## src/rtl/el2_lsu_trigger_hit_ctl.sv

```systemverilog
// el2_lsu_trigger_hit_ctl
//   Post-processing of the LSU trigger matcher. Raw per-trigger matches from
//   the m stage are chained in pairs (0/1, 2/3, ...) and qualified. They are
//   then registered into the r stage and gated by flush_r. The qualified r-stage
//   hits drive a breakpoint-exception request, a debug-halt request handshake
//   with dec, and per-trigger sticky status that holds until dec acknowledges it.
//
// Parameters
//   NUM_TRIG  trigger count, must be even
//   CNT_W     width of each per-trigger hit counter
//
// Optional feature macro
//   LSU_TRIG_HITCNT_EN  when defined, builds one saturating hit counter per
//                       trigger. When undefined, lsu_trig_hitcnt is tied to 0.
//
// Ports
//   clk, rst             core clock, synchronous active-high reset
//   lsu_trigger_match_m  raw matches (m)
//   lsu_valid_m          valid non-DMA LSU op (m)
//   lsu_exc_m            LSU exception on the m op
//   flush_m / flush_r    kill the m / r stage op
//   trig_chain           even bit i chains trigger i with i+1
//   trig_action          1 = debug halt, 0 = breakpoint exception
//   dec_trig_hit_ack     clears sticky/counter i
//   dec_halt_ack         dec accepted the halt request
//   dec_halt_done        debug halt exited
//   lsu_trigger_hit_r    qualified hits (r)
//   lsu_trig_brkpt_r     breakpoint-exception request (r)
//   lsu_trig_halt_req    debug-halt request level
//   lsu_trig_sticky      sticky hit status
//   lsu_trig_hitcnt      packed hit counters, trigger i at [i*CNT_W +: CNT_W]
module el2_lsu_trigger_hit_ctl #(
  parameter int unsigned NUM_TRIG = 4,
  parameter int unsigned CNT_W    = 16
) (
  input  logic                      clk,
  input  logic                      rst,
  input  logic [NUM_TRIG-1:0]       lsu_trigger_match_m,
  input  logic                      lsu_valid_m,
  input  logic                      lsu_exc_m,
  input  logic                      flush_m,
  input  logic                      flush_r,
  input  logic [NUM_TRIG-1:0]       trig_chain,
  input  logic [NUM_TRIG-1:0]       trig_action,
  input  logic [NUM_TRIG-1:0]       dec_trig_hit_ack,
  input  logic                      dec_halt_ack,
  input  logic                      dec_halt_done,
  output logic [NUM_TRIG-1:0]       lsu_trigger_hit_r,
  output logic                      lsu_trig_brkpt_r,
  output logic                      lsu_trig_halt_req,
  output logic [NUM_TRIG-1:0]       lsu_trig_sticky,
  output logic [NUM_TRIG*CNT_W-1:0] lsu_trig_hitcnt
);

  typedef enum logic [1:0] {
    IDLE   = 2'd0,
    REQ    = 2'd1,
    HALTED = 2'd2
  } state_t;

  logic [NUM_TRIG-1:0] eff_m;
  logic [NUM_TRIG-1:0] q_m;
  logic [NUM_TRIG-1:0] hit_r;
  logic                halt_hit;
  state_t              state;

  // Odd chain bits carry no meaning; fold them into a sink.
  logic unused_chain_odd;
  always_comb begin
    unused_chain_odd = 1'b0;
    for (int unsigned k = 0; k < NUM_TRIG / 2; k++) begin
      unused_chain_odd = unused_chain_odd ^ trig_chain[2*k+1];
    end
  end

  // Pair chaining: an armed chain requires both halves of the pair to match,
  // and then reports the hit on both triggers.
  always_comb begin
    eff_m = lsu_trigger_match_m;
    for (int unsigned k = 0; k < NUM_TRIG / 2; k++) begin
      if (trig_chain[2*k]) begin
        eff_m[2*k]   = lsu_trigger_match_m[2*k] & lsu_trigger_match_m[2*k+1];
        eff_m[2*k+1] = lsu_trigger_match_m[2*k] & lsu_trigger_match_m[2*k+1];
      end
    end
  end

  assign q_m = eff_m & {NUM_TRIG{lsu_valid_m & ~flush_m & ~lsu_exc_m}};

  always_ff @(posedge clk) begin
    if (rst) hit_r <= '0;
    else     hit_r <= q_m;
  end

  assign lsu_trigger_hit_r = hit_r & ~{NUM_TRIG{flush_r}};
  assign lsu_trig_brkpt_r  = |(lsu_trigger_hit_r & ~trig_action);
  assign halt_hit          = |(lsu_trigger_hit_r & trig_action);

  // Set has priority over ack so a hit in the ack cycle is not lost.
  always_ff @(posedge clk) begin
    if (rst) lsu_trig_sticky <= '0;
    else     lsu_trig_sticky <= (lsu_trig_sticky & ~dec_trig_hit_ack) | lsu_trigger_hit_r;
  end

  // Halt handshake; the request is registered alongside the state.
  always_ff @(posedge clk) begin
    if (rst) begin
      state             <= IDLE;
      lsu_trig_halt_req <= 1'b0;
    end else begin
      case (state)
        IDLE: begin
          if (halt_hit) begin
            state             <= REQ;
            lsu_trig_halt_req <= 1'b1;
          end
        end
        REQ: begin
          if (dec_halt_ack) begin
            state             <= HALTED;
            lsu_trig_halt_req <= 1'b0;
          end
        end
        HALTED: begin
          if (dec_halt_done) state <= IDLE;
        end
        default: begin
          state             <= IDLE;
          lsu_trig_halt_req <= 1'b0;
        end
      endcase
    end
  end

`ifdef LSU_TRIG_HITCNT_EN
  logic [CNT_W-1:0] hitcnt [NUM_TRIG];

  // Ack clears and wins over increment; increment saturates at all-ones.
  always_ff @(posedge clk) begin
    for (int unsigned i = 0; i < NUM_TRIG; i++) begin
      if (rst || dec_trig_hit_ack[i]) begin
        hitcnt[i] <= '0;
      end else if (lsu_trigger_hit_r[i] && (hitcnt[i] != '1)) begin
        hitcnt[i] <= hitcnt[i] + 1'b1;
      end
    end
  end

  always_comb begin
    lsu_trig_hitcnt = '0;
    for (int unsigned i = 0; i < NUM_TRIG; i++) begin
      lsu_trig_hitcnt[i*CNT_W +: CNT_W] = hitcnt[i];
    end
  end
`else
  assign lsu_trig_hitcnt = '0;
`endif

endmodule

```

## config.mk

```make
export PLATFORM = ihp-sg13g2
export DESIGN_NAME = el2_lsu_trigger_hit_ctl
export DESIGN_NICKNAME = d
export VERILOG_FILES = /design/src/rtl/el2_lsu_trigger_hit_ctl.sv
export SDC_FILE = /design/constraint.sdc
export NUM_CORES = 1
export LEC_CHECK = 0
export BUFFER_PORTS_ARGS = -buffer_cell sg13g2_buf_1
export CORE_UTILIZATION = 34
export CTS_CLUSTER_SIZE = 8
export DETAILED_ROUTE_END_ITERATION = 6
export GPL_ROUTABILITY_DRIVEN = 1
export PLACE_DENSITY = 0.78
export SYNTH_ARGS = -nofsm -noshare
export SYNTH_HDL_FRONTEND = slang
export SYNTH_SLANG_ARGS = --single-unit
export TNS_END_PERCENT = 10
```

## constraint.sdc

```tcl
create_clock -name clk -period 0.8 [get_ports clk]
set_input_delay 0.16 -clock clk [delete_from_list [all_inputs] [get_ports clk]]
set_output_delay 0.16 -clock clk [all_outputs]
set_load 0.005 [all_outputs]
```

* After elaboration in Yosys (flattened, before gate mapping)
Index checks and enable logic that the tools add are counted.
** Word-level totals
- Flip-flop bits (word level) :: 11
- Bits of input ports :: 24
- Logic and storage cells :: 39
** Operators by class
- Equal/unequal tests :: 5
- Multiplexer cells :: 9
- Bitwise logic cells :: 16
- Reductions and logical operators :: 5
** Operator list (count)
- AND 4 bit :: 5
- inverter 4 bit :: 3
- 2-to-1 mux 2 bit :: 5
- OR reduction 4 bit :: 2
- inequality test 2 bit (second input constant) :: 3
- case mux 2 bit (3 select lines) :: 1
- AND reduction 3 bit :: 2
- AND 1 bit :: 4
- OR 4 bit :: 1
- inverter 1 bit :: 3
- case mux 1 bit (3 select lines) :: 1
- == test 2 x 1 -> 1 bit (second input constant) :: 1
- == test 2 bit (second input constant) :: 1
- zero test 2 bit :: 1
- 2-to-1 mux 1 bit :: 2

* Longest topological paths before layout
Gate-level depths: netlist of the first run.
- Word-level depth :: 6
- Mapped depth :: 3
- Depth with buffers taken out :: 3

* Worst setup path after synthesis of the first run
Ideal clock, no wire load.
- Path type :: in2reg
- Start :: input lsu_valid_m
- End :: register hit_r[0]
- Setup time :: 118 ps
- Arrival :: 469 ps
- Setup slack :: 213 ps
- Cell stages on the path :: 3
- Path buffers :: 0
- Cell sequence :: inv_2 -> nor4_2 -> and3_1
** Between the ends
- Cells in the longest elaborated chain, start to end :: 3
** RTL lines
- start, declared :: line 39 : input logic lsu_valid_m,
- AND 1 bit (2 in series) :: line 88 : assign q_m = eff_m & {NUM_TRIG{lsu_valid_m & ~flush_m & ~lsu_exc_m}};
- AND 4 bit :: line 88
- end signal, assigned :: line 92 : else hit_r <= q_m;
- end, declared :: line 63 : logic [NUM_TRIG-1:0] hit_r;
Every way passes these cells.
A chain may end at the register's enable or synchronous reset.

* Final worst setup path of the first run
- Start :: register hit_r[0]
- End :: output lsu_trig_brkpt_r
** Between the ends
- Cells in the longest elaborated chain, start to end :: 3
** RTL lines
- AND 4 bit :: line 95 : assign lsu_trigger_hit_r = hit_r & ~{NUM_TRIG{flush_r}};
- AND 4 bit :: line 96 : assign lsu_trig_brkpt_r = |(lsu_trigger_hit_r & ~trig_action);
- OR reduction 4 bit :: line 96
- end, declared :: line 49 : output logic lsu_trig_brkpt_r,
Every way passes these cells.

==> metrics.md, run 1 <==
| Metric | Value |
|---|---|
| Cell type with the highest aggregate area in the netlist | `dfrbpq_1` |
| Dominant cells by area after synthesis | `dfrbpq_1 36%, buf_1 31%, inv_1 4.0%, a21oi_1 3.7%, nor2b_1 3.7%` |
| Total CTS buffers | `3` |
| Final clock skew | `0.563 ps` |
| Worst-Margin Slew | `177 ps` |
| CTS H-tree lvls | `1` |
| Area of the die | `10200 um2` |
| Total instance count after detailed placement | `170` |
| CP required | `640 ps` |
| Total length of routed wires | `3460 um` |
| Residual overflow from global routing | `0` |
| Clock tree from TritonCTS | `built` |
| Status | `completed` |
| Post-detailed-placement cell area | `1780 um2` |
| Proportion of layout cells with a drive suffix above 1 | `5.75%` |
| Crit Path Max Fanout | `3` |
| Number of iterations in the first detailed-routing pass | `4` |
| Via density | `3.47` |
| Maximum vdd drop | `3180 uV` |
| Last weighted congestion value of the routability-driven placer | `0.599` |
| Number of hold-slack violations in the final timing report | `0` |
| Number of storage elements in the synthesis netlist | `11` |
| Synth warn | `1` |
| Pwr Density | `577 nW/um2` |
| Routed Metal2 length | `1720 um` |
| Mapped Avg Cell Area | `11.5 um2` |
| Crit Reg-Reg Startpoint | `hit_r[3]$_SDFF_PP0_` |
| Count of hold-fix buffers inserted at cts | `0` |
| Setup slack on the worst flop-to-flop path | `170 ps` |
| First-pass GRT wire length | `5030 um` |
| Data arrival at the endpoint of the critical path | `630 ps` |
| Highest routed layer | `Metal4` |
| Highest attainable clock frequency | `1.26 GHz` |
| Unrepaired setup endpoints after global routing | `yes` |
| Sequential share of the synthesized area | `36.3%` |
| Netlist area before placement | `1480 um2` |
| Clock network latency to the later pin of the worst-skew pair | `160 ps` |
| Startpoint class of the critical path | `flip-flop` |
| Kind of capture point of the worst setup path | `output port` |
| Via count of the first global-routing pass | `713` |
| # Post-CTS Setup Buffers | `0` |
| PortBufs | `31` |
| Synthesized instance count | `129` |
| Number of setup violations in the final report | `0` |
| Clk sinks | `11` |
| Tapcell Cnt | `0` |
| Max-capacitance violation count | `0` |
| Number of placed I/O pins | `98` |
| Ant. Diodes | `0` |
| Area inside the core boundary | `4230 um2` |
| Cell variety after synth | `20` |
| Overall track demand over capacity in global routing | `4.55%` |
| Die extent in y | `101 um` |
| Tmin final | `793 ps` |
| Signed area change from the synthesized netlist to the final layout | `22.9%` |
| Static power due to leakage | `153 nW` |
| Post-route cell area | `1820 um2` |
| Remaining max-slew budget at the tightest pin | `93.0%` |
| Overall power of the completed layout | `1.05 mW` |
| Slew Limit Fails | `0` |
| Number of max-fanout violations in the final report | `0` |
| Drt drc | `0` |
| Metal3 WL post-DR | `1690 um` |
| Post-layout instance count excluding filler cells | `174` |
| Maximum number of pins on one net before global-route repair | `8` |
| Number of gates resized after CTS | `0` |
| Antenna violations before repair | `0` |
| Layout Nets | `199` |
| Number of placement rows | `17` |
| Worst Hold Class | `input pin to flip-flop` |
| Remaining number of nets flagged by the antenna check after routing | `0` |
| Number of buffers on the longest clock path | `2` |
| Tcrit/Tclk final | `99.1%` |
| Category of the critical setup timing path | `flip-flop to output port` |
| Hold path startpoint | `lsu_trigger_match_m[1]` |
| Share of Yosys cell area claimed by the top area cell type | `36.3%` |
| Placed wire-length estimate after detailed placement | `3160 um` |
| Clock-pin slew of the registers on the worst-case setup and hold paths | `60 ps` |
| Length of routed Metal4 wiring | `44 um` |
| Routed length per instance | `19.9 um` |
| Horizontal die dimension | `101 um` |
| First DRT Iteration DRCs | `24` |
| Vias post-DR | `603` |
| Root Driver | `buf_2` |
| Worst setup path start | `hit_r[0]$_SDFF_PP0_` |
| Initial core utilization | `35.1%` |
-- layer usage --
layer,up-vias,track usage [%]
Metal1,363,-
Metal2,230,11.1
Metal3,10,7.57
Metal4,0,0
Metal5,-,0
-- placed cells by master (no fill, tap or decap), drive strengths merged, types with 2 or more instances in the layout --
master  synthesis  final
nor2            6      6
a21oi           6      6
and3            4      4
tiehi           1     11
tielo           1     64
nand2b          4      4
inv            12     13
nor2b           6      6
a22oi           5      5
or2             2      2
buf            64     35
dfrbpq         11     11
-- final timing paths --
kind,endpoint,depth (start not counted)
worst max-delay path,lsu_trig_brkpt_r,3
worst max register to register,lsu_trig_halt_req$_SDFFE_PP0P_,3
worst min-delay path,hit_r[1]$_SDFF_PP0_,2
worst min register to register,lsu_trig_sticky[1]$_SDFF_PP0_,2
-- final cells by class --
cell class,count,area [um2]
multi-input cells,40,399
inverters,12,67.1
clock inverters,1,5.44
fillers,272,2400
tie cells,75,544
flip-flops and latches,11,544
repair buffers,32,236
clock buffers,3,27.2
-- stage by stage --
step                hold slack, ps  TNS, ps  worst slack (ps)  utilization, %
global route                   129    -97.6             -53.1            43.2
CTS                            146        0              8.60            43.0
finish                         148        0              7.34            43.2
global placement               303        0              97.1            42.2
floorplan                      216        0               213               -
detailed placement             303        0              90.4            42.2
-- sequential cells by signal, summed over array words and instances (netlist names) --
| name | count |
|---|---|
| hit_r | 4 |
| lsu_trig_sticky | 4 |
| state | 2 |
| lsu_trig_halt_req | 1 |
-- critical path, cell delays in order, from the launching register on --
cell      delay [ps]
dfrbpq_2         200
a22oi_1           70
a21oi_1          100
buf_2            100
-- synth_stat cells, drive strengths merged --
library cell and count:
inv 12, nor2b 6, nor2 6, nand3b 1
dfrbpq 11, a22oi 5, tielo 1, nand2b 4
and3 4, buf 64, nand2 1, or2 2
o21ai 1, a21oi 6, and2 1, a221oi 1
a21o 1, tiehi 1, nor4 1
-- cell families (layout without fill, tap and decap cells) --
logic type | Yosys count | in the layout | synth area share, %
other cells | 2 | 75 | 0.978
compound gates | 14 | 14 | 9.77
simple gates | 26 | 26 | 17.1
flops | 11 | 11 | 36.3
buf+inv | 76 | 48 | 35.8
-- report_power, final --
part	total [mW]	switching, mW	internal, mW
registers	0.748	0.00242	0.746
clock network	0.191	0.112	0.0787
logic	0.113	0.0810	0.0321
total	1.05	0.196	0.857
(Power assumes the default switching activity.)
==> run 2, diff against run 1 <==
- PLACE_DENSITY: 0.78 -> 0.9
- RECOVER_POWER: unset -> 100
- SETUP_SLACK_MARGIN: unset -> 0.1
==> run 2 against run 1 <==
  * Final cell count unchanged
  * Sequential share of layout area grew 0.25 points
  * Hold slack worse by 2.1 ps
  * Count of clock-buffer cells in the layout is the same
  * Fmax is 1.6% higher
  * Sequential power hardly changed
  * Wire length fell by 0.41%
  * Non-clock buffer count unchanged
  * Critical path type unchanged
  * Largest power group unchanged
  * Final area down 0.50%
==> metrics.md, run 2 (synthesis results as in run 1) <==
| Metric | Value |
|---|---|
| Cell at the slowest stage of the critical path | `dfrbpq_2` |
| Fill cell total of the finished layout | `283 (+4.0%)` |
| Number of placement rows | `17 (unchanged)` |
| Proportion of layout cells with a drive suffix above 1 | `5.75% (unchanged)` |
| Residual overflow from global routing | `0 (unchanged)` |
| Number of buffers on the longest clock path | `2 (unchanged)` |
| Overall power of the completed layout | `1.05 mW (-0.14%)` |
| First-pass GRT wire length | `5000 um (-0.42%)` |
| Kind of capture point of the worst setup path | `output port` |
| Post-route cell area | `1810 um2 (-0.50%)` |
| Static power due to leakage | `151 nW (-1.3%)` |
| Sequential Power Share | `71.3% (+0.2 points)` |
| Tcrit/Tclk final | `97.5% (-1.6 points)` |
| Max-capacitance violation count | `0 (unchanged)` |
| Clock-pin slew of the registers on the worst-case setup and hold paths | `60 ps (about the same)` |
| Number of placed I/O pins | `98 (unchanged)` |
| Startpoint class of the critical path | `flip-flop` |
| Layout Nets | `199 (unchanged)` |
| Crit Reg-Reg Startpoint | `hit_r[0]$_SDFF_PP0_` |
| Count of hold-fix buffers inserted at cts | `0 (unchanged)` |
| Root Driver | `buf_2` |
| Worst path cell trace | `a22oi_1 -> a21oi_1 -> buf_1` |
| Ant. Diodes | `0 (unchanged)` |
| Placed wire-length estimate after detailed placement | `3150 um (-0.14%)` |
| Worst hold slack after final layout | `146 ps (-2.11 ps)` |
| Number of setup violations in the final report | `0 (unchanged)` |
| Number of hold-slack violations in the final timing report | `0 (unchanged)` |
| Highest routed layer | `Metal4` |
| Net switching power of the design | `194 uW (-0.93%)` |
| Category of the critical setup timing path | `flip-flop to output port` |
| Seq. cell area | `546 um2 (+0.33%)` |
| Number of max-fanout violations in the final report | `0 (unchanged)` |
| Total length of routed wires | `3440 um (-0.41%)` |
| Horizontal die dimension | `101 um (unchanged)` |
| Slew Limit Fails | `0 (unchanged)` |
| Drt drc | `0 (unchanged)` |
| Via density | `3.49 (+0.66%)` |
| Status | `completed` |
| Crit Path Max Fanout | `3 (unchanged)` |
| Die extent in y | `101 um (unchanged)` |
| Worst-Margin Slew | `290 ps (+113 ps)` |
| Highest-count cells in the layout ignoring fill and taps | `64 x tielo, 30 x buf_1, 12 x inv_1` |
| CP required | `640 ps (about the same)` |
| Post-layout instance count excluding filler cells | `174 (unchanged)` |
| Length of routed Metal4 wiring | `36 um (-18%)` |
| Clk sinks | `11 (unchanged)` |
| Data arrival at the endpoint of the critical path | `620 ps (about the same)` |
| First DRT Iteration DRCs | `21 (-13%)` |
| Highest attainable clock frequency | `1.28 GHz (+1.6%)` |
| Number of iterations in the first detailed-routing pass | `4 (unchanged)` |
| CTS H-tree lvls | `1 (unchanged)` |
| Remaining max-slew budget at the tightest pin | `88.4% (-4.5 points)` |
| Maximum number of pins on one net before global-route repair | `8 (unchanged)` |
| Total instance count after detailed placement | `170 (unchanged)` |
| Antenna violations before repair | `0 (unchanged)` |
| Area of the die | `10200 um2 (unchanged)` |
| Clock network latency to the later pin of the worst-skew pair | `160 ps (about the same)` |
| Most common cell after layout, fill and taps aside | `tielo` |
| Metal3 WL post-DR | `1560 um (-7.6%)` |
| Maximum vdd drop | `2550 uV (-20%)` |
| Tmin final | `780 ps (-12.8 ps)` |
| Proportion of power drawn by the clock network | `18.1% (about the same)` |
| Largest stage delay on the critical path | `210 ps (about the same)` |
| Last weighted congestion value of the routability-driven placer | `0.576 (-3.8%)` |
| Switching power as a share of total power | `18.5% (-0.15 points)` |
| Worst Hold Class | `input pin to flip-flop` |
| Clock tree from TritonCTS | `built` |
| Routed length per instance | `19.8 um (-0.41%)` |
| Signed area change from the synthesized netlist to the final layout | `22.2%` |
| Combined area of the multi-input logic cells | `388 um2 (-2.7%)` |
| PortBufs | `31 (unchanged)` |
| Via count of the first global-routing pass | `710 (-0.42%)` |
| Initial core utilization | `35.1% (unchanged)` |
| Combinational cell fraction of total power | `10.7% (about the same)` |
| Final clock skew | `0.646 ps (+0.0823 ps)` |
| Worst setup path start | `hit_r[0]$_SDFF_PP0_` |
| Pwr Density | `579 nW/um2 (+0.36%)` |
| Routed Metal2 length | `1840 um (+7.0%)` |
| Tapcell Cnt | `0 (unchanged)` |
| Remaining number of nets flagged by the antenna check after routing | `0 (unchanged)` |
| Area inside the core boundary | `4230 um2 (unchanged)` |
| Post-layout utilization of the core | `42.9% (-0.21 points)` |
| Overall track demand over capacity in global routing | `4.49% (-0.060 points)` |
| Unrepaired setup endpoints after global routing | `yes` |
| Total CTS buffers | `3 (unchanged)` |
| Cell internal power dissipation | `857 uW (about the same)` |
| Largest registers ranked by flip-flop count | `hit_r: 4 flops, lsu_trig_sticky: 4 flops, state: 2 flops` |
| Hold path startpoint | `lsu_trigger_match_m[3]` |
| Vias post-DR | `607 (+0.66%)` |
| Post-detailed-placement cell area | `1780 um2 (unchanged)` |
## run 2: what timing repair did
item	4_1_cts	5_1_grt
pin swaps	0	2
setup buffers	0	0
resized for setup	4	1
setup endpoints to repair	5	5
## run 2: path summary, 6_finish.rpt
path	to	slack, ps	cells after the start
max	lsu_trig_brkpt_r	20	3
max reg2reg	lsu_trig_halt_req$_SDFFE_PP0P_	180	3
min reg2reg	lsu_trig_sticky[0]$_SDFF_PP0_	330	2
min	hit_r[3]$_SDFF_PP0_	150	2
## run 2: metrics by stage
stage               worst slack (ps)  TNS (ps)
floorplan                        213         0
global placement                 108         0
detailed placement              99.0         0
CTS                             25.0         0
global route                   -3.59     -3.59
finish                          20.1         0
## run 2: cell type report
type / instances / share of cell area, %
tie cells: 75 / 30.0
clock buffers: 3 / 1.50
repair buffers: 32 / 13.0
clock inverters: 1 / 0.300
flip-flops and latches: 11 / 30.1
inverters: 12 / 3.70
multi-input cells: 40 / 21.4
## run 2: per-layer routing
metal | vias to the layer above | global-route usage, %
Metal5 | - | 0
Metal4 | 0 | 0.142
Metal3 | 7 | 6.81
Metal2 | 238 | 11.7
Metal1 | 362 | -
## run 2: worst max-delay path, delay by kind of cell (launching register included)
family                 cells  cell delay (ps)
DFF                        1              210
AOI/OAI and AO/OA          2              150
buffers and inverters      1               90
## run 2: power groups by stage
stage	clock network, mW	registers, mW	logic (mW)
after floorplan	0	0.761	0.116
after global placement	0	0.761	0.0938
after detailed placement	0	0.761	0.0959
after CTS	0.198	0.748	0.0961
after global routing	0.211	0.748	0.134
final	0.190	0.749	0.112
==> run 3, diff against run 2 <==
- ABC_AREA: unset -> 1
- GPL_ROUTABILITY_DRIVEN: 1 -> 0
- SLEW_MARGIN: unset -> 20
==> run 3 against run 2 <==
  * Highest routed layer unchanged
  * Area after synthesis up 0.12%
  * Final cell count up 5.7%
  * The run now ends with negative setup slack unresolved
  * Critical path type unchanged
  * Wire length up 5.4%
==> metrics.md, run 3 <==
| Metric | Value |
|---|---|
| Worst Hold Class | `input pin to flip-flop` |
| Cell at the slowest stage of the critical path | `dfrbpq_1` |
| Residual overflow from global routing | `0 (unchanged)` |
| Area of the die | `10200 um2 (about the same)` |
| Metal2 Resource Use GR | `12.0% (+0.28 points)` |
| Gate family responsible for the most delay along the worst path | `compound AO/OA/AOI/OAI gates` |
| Crit Path Max Fanout | `3 (unchanged)` |
| Count of hold-fix buffers inserted at cts | `0 (unchanged)` |
| CTS H-tree lvls | `1 (unchanged)` |
| Maximum number of pins on one net before global-route repair | `8 (unchanged)` |
| Status | `finished with violations` |
| Unrepaired setup endpoints after global routing | `yes` |
| Failing checks | `negative setup slack` |
| PortBufs | `31 (unchanged)` |
| Sequential share of the synthesized area | `36.3% (-0.049 points)` |
| Cell variety after synth | `18 (-10%)` |
| Overall track demand over capacity in global routing | `4.72% (+0.23 points)` |
| Number of storage elements in the synthesis netlist | `11 (unchanged)` |
| Clock tree from TritonCTS | `built` |
| Horizontal die dimension | `101 um (about the same)` |
| Number of hold-slack violations in the final timing report | `0 (unchanged)` |
| Signed area change from the synthesized netlist to the final layout | `27.0%` |
| Via count of the first global-routing pass | `743 (+4.6%)` |
| Number of placed I/O pins | `98 (unchanged)` |
| Mapped Avg Cell Area | `11.1 um2 (-3.6%)` |
| Ant. Diodes | `0 (unchanged)` |
| Worst-Margin Slew | `143 ps (-147 ps)` |
| Largest stage delay on the critical path | `190 ps (-20 ps)` |
| Peak-usage layer in the global routing report | `Metal2` |
| Pwr Density | `570 nW/um2 (-1.6%)` |
| Synthesized instance count | `134 (+3.9%)` |
| Netlist area before placement | `1490 um2 (+0.12%)` |
| Post-layout utilization of the core | `44.7% (+1.7 points)` |
| Number of setup violations in the final report | `3 (+3)` |
| Worst path bufs/invs | `2 (+1)` |
| Top flip-flop cell by instance count after synthesis | `dfrbpq_1` |
| Total CTS buffers | `3 (unchanged)` |
| Setup slack after layout | `-91.8 ps (-112 ps)` |
| Antenna violations before repair | `0 (unchanged)` |
| Highest-count cells in the layout ignoring fill and taps | `64 x tielo, 32 x buf_1, 11 x tiehi` |
| Drt drc | `0 (unchanged)` |
| Remaining max-slew budget at the tightest pin | `94.3% (+5.9 points)` |
| Vias post-DR | `634 (+4.4%)` |
| Maximum vdd drop | `3920 uV (+54%)` |
| Routed length per instance | `19.7 um (-0.32%)` |
| Pre-CTS setup slack | `-36.9 ps (-136 ps)` |
| Dominant cells by area after synthesis | `dfrbpq_1 36%, buf_1 31%, nor2_1 4.9%, a21oi_1 4.3%, nand2b_1 3.1%` |
| Most common cell after layout, fill and taps aside | `tielo` |
| Layout Nets | `209 (+5.0%)` |
| Data arrival at the endpoint of the critical path | `730 ps (+110 ps)` |
| Number of iterations in the first detailed-routing pass | `4 (unchanged)` |
| Worst hold slack after final layout | `150 ps (+4.46 ps)` |
| Overall power of the completed layout | `1.08 mW (+2.3%)` |
| Number of placement rows | `17 (unchanged)` |
| Highest attainable clock frequency | `1.12 GHz (-13%)` |
| Clock-pin slew of the registers on the worst-case setup and hold paths | `60 ps (about the same)` |
| First-pass GRT wire length | `5200 um (+3.9%)` |
| Area inside the core boundary | `4230 um2 (unchanged)` |
| Slew Limit Fails | `0 (unchanged)` |
| Max-capacitance violation count | `0 (unchanged)` |
| Top cells by count, synth | `64 x buf_1, 11 x dfrbpq_1, 10 x nor2_1` |
| Synth warn | `1 (unchanged)` |
| Tcrit/Tclk final | `111% (+14 points)` |
| Cell type with the highest aggregate area in the netlist | `dfrbpq_1` |
| Number of buffers on the longest clock path | `2 (unchanged)` |
| Die extent in y | `101 um (about the same)` |
| Share of Yosys cell area claimed by the top area cell type | `36.3% (-0.049 points)` |
| Startpoint class of the critical path | `flip-flop` |
| Proportion of layout cells with a drive suffix above 1 | `13.0% (+7.3 points)` |
| Total length of routed wires | `3630 um (+5.4%)` |
| Root Driver | `buf_2` |
| Category of the critical setup timing path | `flip-flop to output port` |
| Number of max-fanout violations in the final report | `0 (unchanged)` |
| Metal4 capacity usage during global routing | `0.189% (+0.047 points)` |
| Via density | `3.45 (-1.2%)` |
| Kind of capture point of the worst setup path | `output port` |
| Metal3 track utilization from global routing | `7.36% (+0.55 points)` |
| Tapcell Cnt | `0 (unchanged)` |
| Worst path cell trace | `inv_2 -> nor2_2 -> a221oi_1 -> o21ai_1 -> buf_2` |
| Remaining number of nets flagged by the antenna check after routing | `0 (unchanged)` |
| First DRT Iteration DRCs | `18 (-14%)` |
| CP required | `640 ps (about the same)` |
| Fill cell total of the finished layout | `263 (-7.1%)` |
| Clock network latency to the later pin of the worst-skew pair | `170 ps (about the same)` |
| Tmin final | `892 ps (+112 ps)` |
| Final clock skew | `3.21 ps (+2.56 ps)` |
| Initial core utilization | `35.2% (+0.043 points)` |
| Static power due to leakage | `152 nW (+0.19%)` |
| Most common cell in the synthesized netlist | `buf_1` |
| Largest registers ranked by flip-flop count | `hit_r: 4 flops, lsu_trig_sticky: 4 flops, state: 2 flops` |
| Clk sinks | `11 (unchanged)` |
| Placed wire-length estimate after detailed placement | `3200 um (+1.6%)` |
==> run 3: changes by cell type after synthesis, sizes merged <==
cell    before  now
nand2        1    8
nor2         6   12
a22oi        5    0
and3         4    0
nor2b        6    2
o21ai        1    5
nand3        0    3
a21o         1    0
a21oi        6    7
and2         1    0
nand2b       4    5
nor4         1    0
or2          2    1
==> run 3: timing repair <==
action | 4_1_cts | 5_1_grt
endpoints found under the hold margin | 0 | 0
setup buffers | 0 | 0
gates resized for setup | 10 | 6
endpoints found under the setup margin | 8 | 8
pin swaps | 6 | 0
gates cloned | 0 | 0
==> run 3: final timing paths <==
| check | start | to | slack (ps) | cells after the start |
|---|---|---|---|---|
| hold / removal | lsu_trigger_match_m[2] | hit_r[2]$_SDFF_PP0_ | 150 | 3 |
| hold reg to reg | lsu_trig_sticky[2]$_SDFF_PP0_ | lsu_trig_sticky[2]$_SDFF_PP0_ | 310 | 2 |
| setup reg to reg | hit_r[3]$_SDFF_PP0_ | state[1]$_SDFFE_PP0P_ | -10 | 7 |
| setup / recovery | hit_r[1]$_SDFF_PP0_ | lsu_trig_brkpt_r | -90 | 5 |
==> run 3: final cells by class <==
type / count / area [um2] / share of cell area, %
sequential: 11 / 541 / 28.7
multi-input combinational: 45 / 415 / 22.0
timing repair buffer: 37 / 278 / 14.7
inverter: 12 / 76.2 / 4.04
clock inverter: 1 / 5.44 / 0.288
clock buffer: 3 / 27.2 / 1.44
tie: 75 / 544 / 28.8
==> run 3: tightest hold or removal path, cell delays in order <==
cell and delay, ps:
buf_1 60, o21ai_1 40, nor2_1 30
==> run 3: routing by layer <==
| layer | wire length, um | vias up |
|---|---|---|
| Metal1 | - | 378 |
| Metal2 | 1910 | 244 |
| Metal3 | 1660 | 12 |
| Metal4 | 54 | 0 |
| Metal5 | 0 | - |
==> run 3: logic make-up after synthesis <==
family / count (synthesis) / share of synthesized area, %
flip-flops: 11 / 36.3
other: 2 / 0.977
buffers and inverters: 76 / 36.1
AND/OR/NAND/NOR: 32 / 18.3
AO/OA/AOI/OAI: 13 / 8.30
==> run 3: through the flow <==
stage	instances	TNS, ps	instance area [um2]
finish	184	-105	1890
global route	184	-457	1890
CTS	184	-83.7	1880
detailed placement	180	-91.1	1820
global placement	180	-48.4	1820
floorplan	207	0	2020
==> run 3: power by group <==
part,total (mW),switching (mW),internal [mW]
Clock,0.194,0.115,0.0787
Sequential,0.755,0.00303,0.752
Combinational,0.127,0.0895,0.0375
